File: src/rtl/mem_stage_ctrl_pkg.sv
// Shared definitions for the MEM stage: FSM states, MEM/WB payload layout,
// MEM/WB reset values and the writeback-select encodings.
package mem_stage_ctrl_pkg;

  typedef enum logic [1:0] {
    IDLE = 2'd0,
    REQ  = 2'd1,
    WAIT = 2'd2,
    DONE = 2'd3
  } state_t;

  // mem_to_reg encodings shared with the writeback mux.
  localparam logic [1:0] WB_SEL_ALU = 2'b00;
  localparam logic [1:0] WB_SEL_MEM = 2'b01;
  localparam logic [1:0] WB_SEL_PC4 = 2'b10;

  // PC+4 seen by writeback out of reset is the text-segment base.
  localparam logic [31:0] MEMWB_PC_RESET = 32'h0040_0000;

  typedef struct packed {
    logic        reg_write;
    logic [1:0]  mem_to_reg;
    logic [4:0]  wr_reg;
    logic [31:0] alu_out;
    logic [31:0] mem_data;
    logic [31:0] pc_plus_4;
  } memwb_t;

  localparam memwb_t MEMWB_RESET = '{
    reg_write:  1'b0,
    mem_to_reg: WB_SEL_ALU,
    wr_reg:     5'd0,
    alu_out:    32'd0,
    mem_data:   32'd0,
    pc_plus_4:  MEMWB_PC_RESET
  };

endpackage

File: src/rtl/mem_stage_ctrl_mem_wb_reg.sv
// MEM/WB pipeline register. A bubble clears only the write enable; the other
// fields keep their previous values.
module mem_wb_reg
  import mem_stage_ctrl_pkg::*;
(
  input  logic   clk,
  input  logic   reset,
  input  logic   bubble,
  input  memwb_t d,
  output memwb_t q
);

  // Load the completed MEM result, or squash the write while the stage stalls.
  always_ff @(posedge clk or posedge reset) begin
    if (reset) begin
      q <= MEMWB_RESET;
    end else if (bubble) begin
      // NOTE: non-blocking assignments in clocked blocks so every flop samples
      // pre-edge values regardless of block evaluation order.
      q.reg_write <= 1'b0;
    end else begin
      q <= d;
    end
  end

endmodule

File: src/rtl/mem_stage_ctrl.sv
// MEM-stage controller: issues data-memory requests from EX/MEM, stalls the
// upstream pipeline while an access is outstanding, aborts after TIMEOUT
// cycles in REQ+WAIT, and feeds the MEM/WB register.
// Optional feature macro: MEM_ALIGN_CHECK_EN -- misaligned accesses are not
// issued; they complete at once with mem_misalign pulsed and the write killed.
module mem_stage_ctrl
  import mem_stage_ctrl_pkg::*;
#(
  parameter int TIMEOUT = 255
) (
  input  logic        clk,
  input  logic        reset,
  input  logic [31:0] alu_out,
  input  logic [31:0] reg_b,
  input  logic        mem_read,
  input  logic        mem_write,
  input  logic        reg_write,
  input  logic [1:0]  mem_to_reg,
  input  logic [4:0]  wr_reg,
  input  logic [31:0] pc_plus_4,
  output logic        dm_req_valid,
  input  logic        dm_req_ready,
  output logic        dm_req_we,
  output logic [31:0] dm_req_addr,
  output logic [31:0] dm_req_wdata,
  input  logic        dm_resp_valid,
  input  logic [31:0] dm_resp_rdata,
  output logic        mem_stall,
  output logic        wb_reg_write,
  output logic [1:0]  wb_mem_to_reg,
  output logic [4:0]  wb_wr_reg,
  output logic [31:0] wb_alu_out,
  output logic [31:0] wb_mem_data,
  output logic [31:0] wb_pc_plus_4,
  output logic        mem_err,
  output logic        mem_misalign
);

  // Counter value during the last permitted REQ/WAIT cycle.
  localparam logic [7:0] TMO_LAST = 8'(TIMEOUT - 1);

  state_t      state, state_nxt;
  logic [7:0]  tmo_cnt;
  logic        tmo_hit;
  logic        err_set;
  logic        access;
  logic        misaligned;
  logic        issue;
  logic        req_we_q;
  logic [31:2] req_addr_q;
  logic [31:0] req_wdata_q;
  logic [31:0] rdata_q;
  memwb_t      memwb_d;
  memwb_t      memwb_q;

  // A request with both control bits set is handled as a store.
  assign access  = mem_read | mem_write;
  assign tmo_hit = (tmo_cnt == TMO_LAST);

`ifdef MEM_ALIGN_CHECK_EN
  assign misaligned = (alu_out[1:0] != 2'b00);

  // One-cycle pulse in DONE for an access rejected on alignment.
  always_ff @(posedge clk or posedge reset) begin
    if (reset) mem_misalign <= 1'b0;
    else       mem_misalign <= (state == IDLE) & access & misaligned;
  end
`else
  assign misaligned   = 1'b0;
  assign mem_misalign = 1'b0;
`endif

  assign issue = (state == IDLE) & access & ~misaligned;

  // Next-state logic for the request/response handshake with timeout abort.
  always_comb begin
    // NOTE: defaults first so every path assigns every output; no latches.
    state_nxt = state;
    err_set   = 1'b0;
    case (state)
      IDLE: if (access) state_nxt = misaligned ? DONE : REQ;
      REQ: begin
        if (dm_req_ready) begin
          state_nxt = req_we_q ? DONE : WAIT;
        end else if (tmo_hit) begin
          state_nxt = DONE;
          err_set   = 1'b1;
        end
      end
      WAIT: begin
        if (dm_resp_valid) begin
          state_nxt = DONE;
        end else if (tmo_hit) begin
          state_nxt = DONE;
          err_set   = 1'b1;
        end
      end
      default: state_nxt = IDLE;
    endcase
  end

  // State, timeout counter, latched request and captured read data.
  always_ff @(posedge clk or posedge reset) begin
    if (reset) begin
      state       <= IDLE;
      tmo_cnt     <= 8'd0;
      req_we_q    <= 1'b0;
      req_addr_q  <= '0;
      req_wdata_q <= '0;
      rdata_q     <= '0;
      mem_err     <= 1'b0;
    end else begin
      state   <= state_nxt;
      mem_err <= err_set;
      if (state == IDLE) begin
        // Clearing here means the count starts at zero on entry to REQ and
        // stores/aborts complete with zero read data.
        tmo_cnt <= 8'd0;
        rdata_q <= '0;
      end else if ((state == REQ) || (state == WAIT)) begin
        tmo_cnt <= tmo_cnt + 8'd1;
      end
      if (issue) begin
        req_we_q    <= mem_write;
        req_addr_q  <= alu_out[31:2];
        req_wdata_q <= reg_b;
      end
      if ((state == WAIT) && dm_resp_valid) rdata_q <= dm_resp_rdata;
    end
  end

  assign dm_req_valid = (state == REQ);
  assign dm_req_we    = req_we_q;
  assign dm_req_addr  = {req_addr_q, 2'b00};
  assign dm_req_wdata = req_wdata_q;

  assign mem_stall = ((state == IDLE) & access) | (state == REQ) | (state == WAIT);

  // MEM/WB payload; mem_err/mem_misalign are high only in DONE of an abort.
  always_comb begin
    memwb_d.reg_write  = reg_write & ~(mem_err | mem_misalign);
    memwb_d.mem_to_reg = mem_to_reg;
    memwb_d.wr_reg     = wr_reg;
    memwb_d.alu_out    = alu_out;
    memwb_d.mem_data   = (state == DONE) ? rdata_q : 32'd0;
    memwb_d.pc_plus_4  = pc_plus_4;
  end

  mem_wb_reg u_mem_wb_reg (
    .clk    (clk),
    .reset  (reset),
    .bubble (mem_stall),
    .d      (memwb_d),
    .q      (memwb_q)
  );

  assign wb_reg_write  = memwb_q.reg_write;
  assign wb_mem_to_reg = memwb_q.mem_to_reg;
  assign wb_wr_reg     = memwb_q.wr_reg;
  assign wb_alu_out    = memwb_q.alu_out;
  assign wb_mem_data   = memwb_q.mem_data;
  assign wb_pc_plus_4  = memwb_q.pc_plus_4;

endmodule

File: config.mk
export PLATFORM = asap7
export DESIGN_NAME = mem_stage_ctrl
export DESIGN_NICKNAME = d
export VERILOG_FILES = /design/src/rtl/mem_stage_ctrl_pkg.sv /design/src/rtl/mem_stage_ctrl_mem_wb_reg.sv /design/src/rtl/mem_stage_ctrl.sv
export SDC_FILE = /design/constraint.sdc
export NUM_CORES = 1
export LEC_CHECK = 0
export ABC_AREA = 1
export BUFFER_PORTS_ARGS = -buffer_cell BUFx2_ASAP7_75t_R
export CAP_MARGIN = 20
export CORE_UTILIZATION = 45
export CORNER = BC
export DETAILED_ROUTE_END_ITERATION = 12
export GPL_TIMING_DRIVEN = 0
export PLACE_DENSITY = 0.78
export SLEW_MARGIN = 20
export SYNTH_ARGS = -nofsm -noshare
export SYNTH_HDL_FRONTEND = slang
export SYNTH_HIERARCHICAL = 1
export SYNTH_MINIMUM_KEEP_SIZE = 0
export SYNTH_SLANG_ARGS = --single-unit
File: constraint.sdc
# times in ps, capacitances in fF
create_clock -name clk -period 410 [get_ports clk]
set_clock_uncertainty 10 [all_clocks]
set_input_delay 41 -clock clk [delete_from_list [all_inputs] [get_ports clk]]
set_output_delay 41 -clock clk [all_outputs]
set_load 2 [all_outputs]
==> metrics.txt, run 1 <==
status=complete, no violations; clk root buf=BUFx4; largest family of logic cells by synthesized area=simple AND/OR/NAND/NOR gates; Routability Congestion=0.587; CTS tree=built; CP Max Fanout=7; FP Rows=66; Placed Area=183 µm²; sw frac=37.4%; sequential power share=32.6%; Multi-input gate area=51.5 µm²; YS warnings=33; worst slew pin tran=93.4 ps; Remaining Overflow, GRT=0; RSZ-0062 raised after global routing=false; R2R cell count=9; final net count=2,172; Slew HR=70.8%; CTS max path bufs=3; Final Cycle Share=67.0%; Synth Cell Area=146 µm²; crit path capture type=output port; # DRC=0; P per Cell Area=20,900 mW/mm²; Cells after DPL=1,683; Power, Total=4.65 mW; fin cells=2,180; register area=79.6 µm²; Setup violations, final=0; Via Count=12,500; switching pwr=1.74 mW; Initial Utilization=45.7%; layout cell share with drive strength beyond 1=50.6%; Setup TNS=0 ps; Final ANT Viol Nets=0; Core Box Area=320 µm²; initial drt markers=184; die height=20.0 µm; Syn Area/Cell=0.143 µm²; Worst setup SP type=flip-flop; Req. time, crit path=359 ps; number of global-route vias before repair=11,700; Peak supply drop=5.86 mV; sequential share of the synthesized area=54.4%; Fillers=1,397; Buffers on Ports=311; WHS Path Cells=6; leakage power=112 nW; Adder-Cell Fraction of Synth Area=0%; die width=20.0 µm; power share of the clock group=14.2%; complex-gate fraction of the synthesized area=8.09%; hold path startpoint=dm_req_ready; Resized cells post-CTS=0; Worst Hold End=state[0]$_DFFE_PP0P_; combinational cell fraction of total power=53.2%; Pint=2.91 mW; clock latency on the worst-skew pair=71 ps; Finished Cell Area=223 µm²; H-tree depth=1; post-synthesis simple-gate area fraction=27.1%; CTS Buf Count=25; DIE AREA=401 µm²; largest net degree at the start of global routing=51; post-layout min period=275 ps; area share of xor/xnor cells in the synthesized design=0%; Clock transition at path regs=12 ps; Synth Register Bits=210; setup bufs post-CTS=0; wire per inst=1.82 µm; # IOs=315; reg-to-reg critical path endpoint=u_mem_wb_reg/q[16]$_DFFE_PP0N_; clock sink count=210; post-synthesis cell count=1,026; Peak Freq=3640 MHz; Final HPWL DP=2540 µm; Ant. Diodes=0; reg2reg start=state[0]$_DFFE_PP0P_; Max-cap violations=0; flop2flop setup slack=151 ps; Final Routed Wirelength=3970 µm; First-pass DRT Iterations=4; Cell variety after synth=28; fin. max-slew vios=0; global-route wire length before repair=5890 µm; Area Overhead vs Synth=52.3%; hold crit path type=in -> reg; vias per std cell=5.71; crit path kind=reg -> out; Worst EP arrival=224 ps; final hold vios=0; GRT Util Overall=11.2%
[repair_timing]
action                                  CTS  global route
hold endpoints to repair                289            46
endpoints found under the setup margin    0             0
hold buffers                            348           104
[final cells by class]
cell class                      count  share of cell area, %
Clock buffer                       44                   2.88
Tap cell                          132                   1.73
Sequential cell                   210                   35.7
Buffer                             48                   2.49
Inverter                          218                   4.34
Tie cell                          213                   4.18
Clock inverter                      1                 0.0327
Multi-Input combinational cell    547                   23.1
Timing Repair Buffer              767                   25.5
[power groups by stage]
stage | Combinational (mW) | Sequential (mW) | Clock, mW
4_1_cts | 2.40 | 1.51 | 0.667
3_5_place_dp | 2.16 | 1.52 | 0
6_report | 2.48 | 1.52 | 0.661
3_3_place_gp | 2.13 | 1.53 | 0
2_1_floorplan | 1.61 | 1.50 | 0
5_1_grt | 2.58 | 1.53 | 0.693
[worst max-delay path by stage]
stage	startpoint	endpoint	slack (ps)
finish	state[0]$_DFFE_PP0P_	mem_stall	135
floorplan	reset	u_mem_wb_reg/q[22]$_DFFE_PP1N_	87
detailed placement	state[0]$_DFFE_PP0P_	u_mem_wb_reg/q[102]$_DFFE_PP0N_	168
global route	state[0]$_DFFE_PP0P_	mem_stall	124
CTS	state[0]$_DFFE_PP0P_	mem_stall	132
global placement	reset	u_mem_wb_reg/q[22]$_DFFE_PP1N_	-7
[kinds of logic after synthesis]
group	after synthesis
compound gates	114
other cells	3
flops	210
simple gates	433
buf+inv	266
[critical path, stage by stage, from the launching register on]
cell	delay (ps)
DFFASRHQNx1	62
NOR2x1	33
AO21x1	26
INVx1	13
BUFx2	18
[synth_stat cells (all sizes together)]
cell,instances,area (µm²)
NOR2,281,26.0
INV,218,9.61
DFFASRHQN,210,79.6
AND2,138,12.1
AO21,68,6.02
BUF,48,5.55
AO22,32,4.20
AOI21,5,0.583
NAND2,5,0.496
OAI21,5,0.583
AND3,4,0.350
OA21,3,0.306
AND4,2,0.204
NAND3,2,0.321
TIEHI,2,0.0875
OAI22,1,0.146
OR4,1,0.102
TIELO,1,0.0437
[cells in the final DEF, fill, tap and decap left out, drive strengths merged]
cell type,instances
NAND2,5
INV,219
TIEHI,210
BUF,859
AND3,4
TIELO,3
AO21,68
AND2,138
AO22,32
NOR2,281
AND4,2
OAI21,5
OA21,3
NAND3,2
OR4,1
AOI21,5
OAI22,1
DFFASRHQN,210
[flip-flops by register name, indices dropped and copies added (netlist names)]
register / count
tmo_cnt: 8
dm_req_wdata: 32
u_mem_wb_reg/q: 104
req_addr_q: 30
state: 2
rdata_q: 32
mem_err: 1
dm_req_we: 1
[metal layers]
layer	global-route usage, %	vias to the layer above	routed length [µm]
M1	-	4779	-
M2	23.3	6490	1240
M3	24.4	937	2090
M4	2.93	241	416
M5	3.95	2	222
M6	0	2	0
M7	0	-	3
[metrics by stage]
step	hold WS [ps]	util [%]	setup slack, ps
after floorplan	28.0	-	87.3
after CTS	-27.8	67.2	132
after global placement	29.9	56.8	-6.92
after global routing	1.40	69.6	124
final	4.41	69.6	135
after detailed placement	29.7	57.2	168
Note: power is estimated with default switching activity, not from simulation.
==> run 2: changes to the inputs <==
--- a/config.mk
+++ b/config.mk
@@ -5,7 +5,7 @@
 export SDC_FILE = /design/constraint.sdc
 export NUM_CORES = 1
 export LEC_CHECK = 0
-export ABC_AREA = 1
+export ABC_AREA = 0
 export BUFFER_PORTS_ARGS = -buffer_cell BUFx2_ASAP7_75t_R
 export CAP_MARGIN = 20
 export CORE_UTILIZATION = 45
==> constraint.sdc (replaced) <==
# times in ps, capacitances in fF
create_clock -name clk -period 260 [get_ports clk]
set_clock_uncertainty 10 [all_clocks]
set_input_delay 26 -clock clk [delete_from_list [all_inputs] [get_ports clk]]
set_output_delay 26 -clock clk [all_outputs]
set_load 2 [all_outputs]
==> run 2 against run 1 <==
Critical path depth grew 6. Synthesized area shrank 5.5%. Worst setup slack lost 130 ps. Non-clock buffer count grew 149. Final area grew 0.89%. Total power grew 63%. Worst hold slack gained 0.12 ps. Routed wire length grew 11%. Critical endpoint is now u_mem_wb_reg/q[8]$_DFFE_PP0N_.
==> metrics.txt, run 2 <==
global-route wire length before repair=5820 µm (was 5890 µm); worst slew pin tran=97.5 ps (was 93.4 ps); Synth area leaders=DFFASRHQNx1 (58%), OA21x2 (15%), NAND2x1 (11%) (was DFFASRHQNx1 (54%), NOR2x1 (15%), AND2x2 (8.2%)); Remaining Overflow, GRT=0 (unchanged); Worst EP arrival=300 ps (was 224 ps); CTS tree=built (unchanged); crit path kind=reg -> reg (was reg -> out); crit path capture type=flip-flop (was output port); fin cells=2,212 (was 2,180); top cell type's share of synthesized area=57.5% (was 54.4%); Initial Utilization=45.8% (was 45.7%); Req. time, crit path=307 ps (was 359 ps); flop2flop setup slack=6 ps (was 151 ps); leakage power=113 nW (was 112 nW); post-layout min period=254 ps; die width=19.5 µm (was 20.0 µm); Area Overhead vs Synth=62.5% (was 52.3%); CTS max path bufs=3 (unchanged); FP Rows=64 (was 66); final hold vios=0 (unchanged); Ant. Diodes=0 (unchanged); Core Box Area=302 µm² (was 320 µm²); Peak supply drop=8.76 mV (was 5.86 mV); final net count=2,210 (was 2,172); die height=19.5 µm (was 20.0 µm); layout cell share with drive strength beyond 1=58.7% (was 50.6%); fin. max-slew vios=0 (unchanged); GRT Util Overall=11.7% (was 11.2%); cell taking the most area after synthesis=DFFASRHQNx1 (unchanged); H-tree depth=1 (unchanged); # DRC=0 (unchanged); Cell variety after synth=26 (was 28); Max-cap violations=0 (unchanged); CP Max Fanout=10 (was 7); cell with the most instances after synthesis=DFFASRHQNx1 (was NOR2x1); Setup WS pre-CTS=12.5 ps (was 168 ps); Routability Congestion=0.582 (was 0.587); CTS Buf Count=25 (unchanged); DIE AREA=382 µm² (was 401 µm²); Final Routed Wirelength=4400 µm (was 3970 µm); Syn Area/Cell=0.150 µm² (was 0.143 µm²); largest net degree at the start of global routing=48 (was 51); Largest Register=u_mem_wb_reg/q (unchanged); Synth Cell Area=138 µm² (was 146 µm²); Fillers=1,226 (was 1,397); Peak Freq=3940 MHz; clock latency on the worst-skew pair=71 ps (about the same); Setup crit start=state[1]$_DFFE_PP0P_ (was state[0]$_DFFE_PP0P_); Final Cycle Share=97.5%; YS warnings=33 (unchanged); hold path startpoint=pc_plus_4[23] (was dm_req_ready); most frequent cells in the layout=BUFx2 (946), DFFASRHQNx1 (210), TIEHIx1 (210) (was BUFx2 (795), NOR2x1 (256), INVx1 (214)); Via Count=13,400 (was 12,500); top_reg_cell synth=DFFASRHQNx1 (unchanged); clock sink count=210 (unchanged); Clock transition at path regs=12 ps (about the same); hold crit path type=in -> reg (unchanged); setup ws final=6.40 ps (was 135 ps); commonest non-fill, non-tap cell in the layout=BUFx2 (unchanged); vias per std cell=6.06 (was 5.71); Cells after DPL=1,575 (was 1,683); Slew HR=69.5% (was 70.8%); # IOs=315 (unchanged); clk root buf=BUFx4 (unchanged); sequential share of the synthesized area=57.5% (was 54.4%); Synth Register Bits=210 (unchanged); initial drt markers=298 (was 184); number of flip-flops under the largest register name=104 (unchanged); wire per inst=1.99 µm (was 1.82 µm); Final ANT Viol Nets=0 (unchanged); Post-synth ARST share=100% (unchanged); Worst setup SP type=flip-flop (unchanged); Buffers on Ports=311 (unchanged); Commonest cells post-synth=DFFASRHQNx1 (210), OA21x2 (199), INVx1 (178) (was NOR2x1 (256), INVx1 (216), DFFASRHQNx1 (210)); post-synthesis cell count=922 (was 1,026); number of global-route vias before repair=11,300 (was 11,700); status=complete, no violations (unchanged); P per Cell Area=33,700 mW/mm² (was 20,900 mW/mm²); Final HPWL DP=2480 µm (was 2540 µm); Setup violations, final=0 (unchanged); RSZ-0062 raised after global routing=false (unchanged); reg2reg start=state[1]$_DFFE_PP0P_ (was state[0]$_DFFE_PP0P_); First-pass DRT Iterations=4 (unchanged)
==> run 2: stage by stage <==
step	TNS, ps	instance area (µm²)	power (mW)	hold slack (ps)	utilization [%]
2_1_floorplan	0	148	4.89	20.4	-
3_5_place_dp	0	175	5.79	29.4	58.0
6_report	0	225	7.58	4.53	74.4
4_1_cts	0	205	7.21	-43.5	67.8
3_3_place_gp	-4229	174	5.75	32.0	57.5
5_1_grt	0	225	7.78	1.38	74.4
==> run 2: worst paths after layout <==
kind | end | depth (start not counted)
hold reg to reg | u_mem_wb_reg/q[95]$_DFFE_PP0N_ | 2
setup reg to reg | u_mem_wb_reg/q[8]$_DFFE_PP0N_ | 10
max in group asynchronous | rdata_q[2]$_DFFE_PP0P_ | 7
min in group asynchronous | dm_req_wdata[4]$_DFFE_PP0P_ | 6
setup / recovery | u_mem_wb_reg/q[8]$_DFFE_PP0N_ | 10
hold / removal | u_mem_wb_reg/q[23]$_DFFE_PP0N_ | 6
==> run 2: layout make-up <==
cell class              instances  area, µm²  share of cell area [%]
tie cells                     213       9.32                    4.14
flip-flops and latches        210       79.6                    35.4
inverters                     178       7.84                    3.49
clock inverters                 3      0.248                   0.110
well taps                     128       3.73                    1.66
multi-input cells             476       46.3                    20.6
repair buffers                909       67.3                    29.9
clock buffers                  40       5.77                    2.57
plain buffers                  55       4.75                    2.11
==> run 2: timing repair <==
| item | 4_1_cts | 5_1_grt |
|---|---|---|
| setup endpoints to repair | 1 | 34 |
| hold buffers | 324 | 266 |
| resized for setup | 2 | 3 |
| setup buffers | 0 | 4 |
| hold endpoints to repair | 380 | 154 |
| pin swaps | 0 | 0 |
==> run 2: per-layer routing <==
| metal | part of all wire [%] | track usage, % | routed length (µm) |
|---|---|---|---|
| M2 | 29 | 24.7 | 1280 |
| M3 | 54 | 25.0 | 2370 |
| M4 | 11 | 2.95 | 494 |
| M5 | 5.9 | 4.53 | 259 |
| M6 | 0 | 0 | 0 |
| M7 | 0 | 0 | 0 |
==> run 2: power breakdown <==
part           total [mW]  switching, mW  internal (mW)  leakage, nW
clock network        1.00          0.445          0.556         5.00
logic                4.07           1.90           2.17         83.2
registers            2.50          0.456           2.05         24.9
total                7.58           2.80           4.78          113
==> run 2: cell families after synthesis <==
group,synth area share [%]
AO/OA/AOI/OAI,18.6
XOR/XNOR,0.348
buffers and inverters,8.97
flip-flops,57.5
other,0.0948
AND/OR/NAND/NOR,14.4
==> run 2: critical path, cell delays in order (launching register included) <==
cell	delay, ps
DFFASRHQNx1	45
BUFx6f	20
OR2x2	17
BUFx2	21
AND2x4	20
BUFx6f	16
BUFx6f	18
BUFx6f	19
NAND2x1	13
OA21x2	17
BUFx2	13
==> run 3: changes to the inputs <==
--- a/config.mk
+++ b/config.mk
@@ -6,13 +6,14 @@
 export NUM_CORES = 1
 export LEC_CHECK = 0
 export ABC_AREA = 0
+export ABC_CLOCK_PERIOD_IN_PS = 260
 export BUFFER_PORTS_ARGS = -buffer_cell BUFx2_ASAP7_75t_R
 export CAP_MARGIN = 20
-export CORE_UTILIZATION = 45
+export CORE_UTILIZATION = 53
 export CORNER = BC
 export DETAILED_ROUTE_END_ITERATION = 12
 export GPL_TIMING_DRIVEN = 0
-export PLACE_DENSITY = 0.78
+export PLACE_DENSITY = 0.89
 export SLEW_MARGIN = 20
 export SYNTH_ARGS = -nofsm -noshare
 export SYNTH_HDL_FRONTEND = slang
==> run 3 against run 2 <==
Sequential power about the same. Combinational power barely moved. Flip-flop and latch count is the same. Non-clock buffer count is 3 lower. Critical path type unchanged. Largest cell class unchanged. Largest power group unchanged. Highest routed layer is now M7.
==> metrics.txt, run 3 (synthesis results as in run 2) <==
status=complete, no violations (unchanged); hold path startpoint=reg_b[11] (was pc_plus_4[23]); R2R cell count=10 (unchanged); RSZ-0062 raised after global routing=false (unchanged); sw frac=38.2% (was 37.0%); die height=18.2 µm (was 19.5 µm); Power, Total=7.58 mW (about the same); Largest Register=u_mem_wb_reg/q (unchanged); post-layout min period=250 ps (was 254 ps); switching pwr=2.90 mW (was 2.80 mW); Peak Freq=4000 MHz (was 3940 MHz); CTS tree=built (unchanged); Routability Congestion=0.569 (was 0.582); Pint=4.68 mW (was 4.78 mW); Final HPWL DP=2460 µm (was 2480 µm); number of flip-flops under the largest register name=104 (unchanged); CTS max path bufs=3 (unchanged); Worst Hold End=dm_req_wdata[11]$_DFFE_PP0P_ (was u_mem_wb_reg/q[23]$_DFFE_PP0N_); final net count=2,206 (was 2,210); Final Cycle Share=96.1% (was 97.5%); Final Routed Wirelength=5130 µm (was 4400 µm); worst slew pin tran=111 ps (was 97.5 ps); M3 wire length=2740 µm (was 2370 µm); commonest non-fill, non-tap cell in the layout=BUFx2 (unchanged); largest net degree at the start of global routing=47 (was 48); fin cells=2,198 (was 2,212); wl on M2=1240 µm (was 1280 µm); Peak supply drop=16.2 mV (was 8.76 mV); Final ANT Viol Nets=0 (unchanged); Remaining Overflow, GRT=0 (unchanged); Core Box Area=256 µm² (was 302 µm²); # IOs=315 (unchanged); crit path kind=reg -> reg (unchanged); Max-cap violations=0 (unchanged); Finished Cell Area=224 µm² (was 225 µm²); number of global-route vias before repair=12,000 (was 11,300); Area Overhead vs Synth=61.9% (was 62.5%); crit path capture type=flip-flop (unchanged); M4 WL post-DR=732 µm (was 494 µm); CTS Buf Count=24 (was 25); Cells after DPL=1,565 (was 1,575); leakage power=113 nW (about the same); First-pass DRT Iterations=4 (unchanged); Worst EP arrival=295 ps (was 300 ps); Fillers=775 (was 1,226); clock sink count=210 (unchanged); combinational cell fraction of total power=53.7% (about the same); Worst setup SP type=flip-flop (unchanged); H-tree depth=1 (unchanged); GRT Util Overall=14.5% (was 11.7%); WHS Path Cells=6 (unchanged); vias per std cell=6.49 (was 6.06); global-route wire length before repair=6130 µm (was 5820 µm); reg2reg start=state[0]$_DFFE_PP0P_ (was state[1]$_DFFE_PP0P_); P per Cell Area=33,800 mW/mm² (was 33,700 mW/mm²); Initial Utilization=54.0% (was 45.8%); clk root buf=BUFx4 (unchanged); Slew HR=65.4% (was 69.5%); Clock transition at path regs=16 ps (was 12 ps); CP Max Fanout=10 (unchanged); Setup violations, final=0 (unchanged); initial drt markers=342 (was 298); FP Rows=59 (was 64); DIE AREA=330 µm² (was 382 µm²); most frequent cells in the layout=BUFx2 (948), DFFASRHQNx1 (210), TIEHIx1 (210) (was BUFx2 (946), DFFASRHQNx1 (210), TIEHIx1 (210)); Placed Area=175 µm² (about the same); WHS=3.77 ps (was 4.53 ps); Via Count=14,300 (was 13,400); final hold vios=0 (unchanged); reg-to-reg critical path endpoint=u_mem_wb_reg/q[20]$_DFFE_PP0N_ (was u_mem_wb_reg/q[8]$_DFFE_PP0N_); die width=18.2 µm (was 19.5 µm); Ant. Diodes=0 (unchanged); layout cell share with drive strength beyond 1=58.6% (was 58.7%); sequential power share=33.4% (was 33.0%); clock latency on the worst-skew pair=72 ps (was 71 ps); hold crit path type=in -> reg (unchanged); Buffers on Ports=311 (unchanged); flop2flop setup slack=10 ps (was 6 ps); # DRC=0 (unchanged); wire per inst=2.33 µm (was 1.99 µm); power share of the clock group=12.9% (was 13.2%); final core utilization=87.4% (was 74.4%); fin. max-slew vios=0 (unchanged); Req. time, crit path=305 ps (was 307 ps)
run 3: changes by cell type in the layout (fill, tap and decap cells not counted), sizes merged:
cell / delta
INV: -3
BUF: -1
run 3: power by group through the flow:
| stage | clock (mW) | combinational (mW) | sequential [mW] |
|---|---|---|---|
| floorplan | 0 | 2.43 | 2.46 |
| global placement | 0 | 3.23 | 2.50 |
| CTS | 0.958 | 3.68 | 2.48 |
| finish | 0.982 | 4.07 | 2.53 |
| global route | 1.01 | 4.18 | 2.55 |
| detailed placement | 0 | 3.28 | 2.50 |
run 3: area by class of cell:
type / instances / area [µm²] / share of cell area, %
buffer: 54 / 4.68 / 2.09
clock buffer: 42 / 5.76 / 2.57
inverter: 178 / 7.84 / 3.50
multi-input combinational: 476 / 46.3 / 20.6
sequential: 210 / 79.6 / 35.5
tap: 118 / 3.44 / 1.54
tie: 213 / 9.32 / 4.16
timing repair buffer: 907 / 67.1 / 30.0
run 3: routing by layer:
metal  part of all wire, %  up-vias  track usage, %
M7                    0.33        -               0
M6                   0.058        8               0
M5                     7.9        8            5.69
M4                      14      359            3.83
M3                      53     1651            32.8
M2                      24     7348            28.7
M1                       -     4886               -
run 3: critical path, cell delays in order, from the launching register on:
cell and delay, ps:
DFFASRHQNx1 46, BUFx6f 20, NAND2x1 15, OR3x1 24
AND2x4 15, BUFx6f 15, BUFx6f 19, BUFx6f 20
NAND2x1 12, OA21x2 17, BUFx2 13
run 3: how the worst max path moves through the flow:
stage | startpoint | end | slack (ps) | cells past startpoint
3_5_place_dp | state[1]$_DFFE_PP0P_ | u_mem_wb_reg/q[21]$_DFFE_PP0N_ | 13 | 9
4_1_cts | state[1]$_DFFE_PP0P_ | mem_stall | 2 | 5
3_3_place_gp | reset | rdata_q[13]$_DFFE_PP0P_ | -40 | 2
2_1_floorplan | reset | dm_req_wdata[0]$_DFFE_PP0P_ | 29 | 1
5_1_grt | state[0]$_DFFE_PP0P_ | u_mem_wb_reg/q[15]$_DFFE_PP0N_ | 1 | 10
6_report | state[0]$_DFFE_PP0P_ | u_mem_wb_reg/q[20]$_DFFE_PP0N_ | 10 | 10
run 3: what timing repair did:
action                                 CTS  global route
setup endpoints to repair                1            25
setup buffers                            0             2
endpoints found under the hold margin  268           250
hold buffers                           323           267
resized for setup                        1             4
run 3: metrics by stage:
stage	TNS (ps)	setup slack, ps
final	0	10.1
after global placement	-3630	-40.3
after detailed placement	0	13.4
after global routing	0	0.962
after CTS	0	1.68
after floorplan	0	28.8
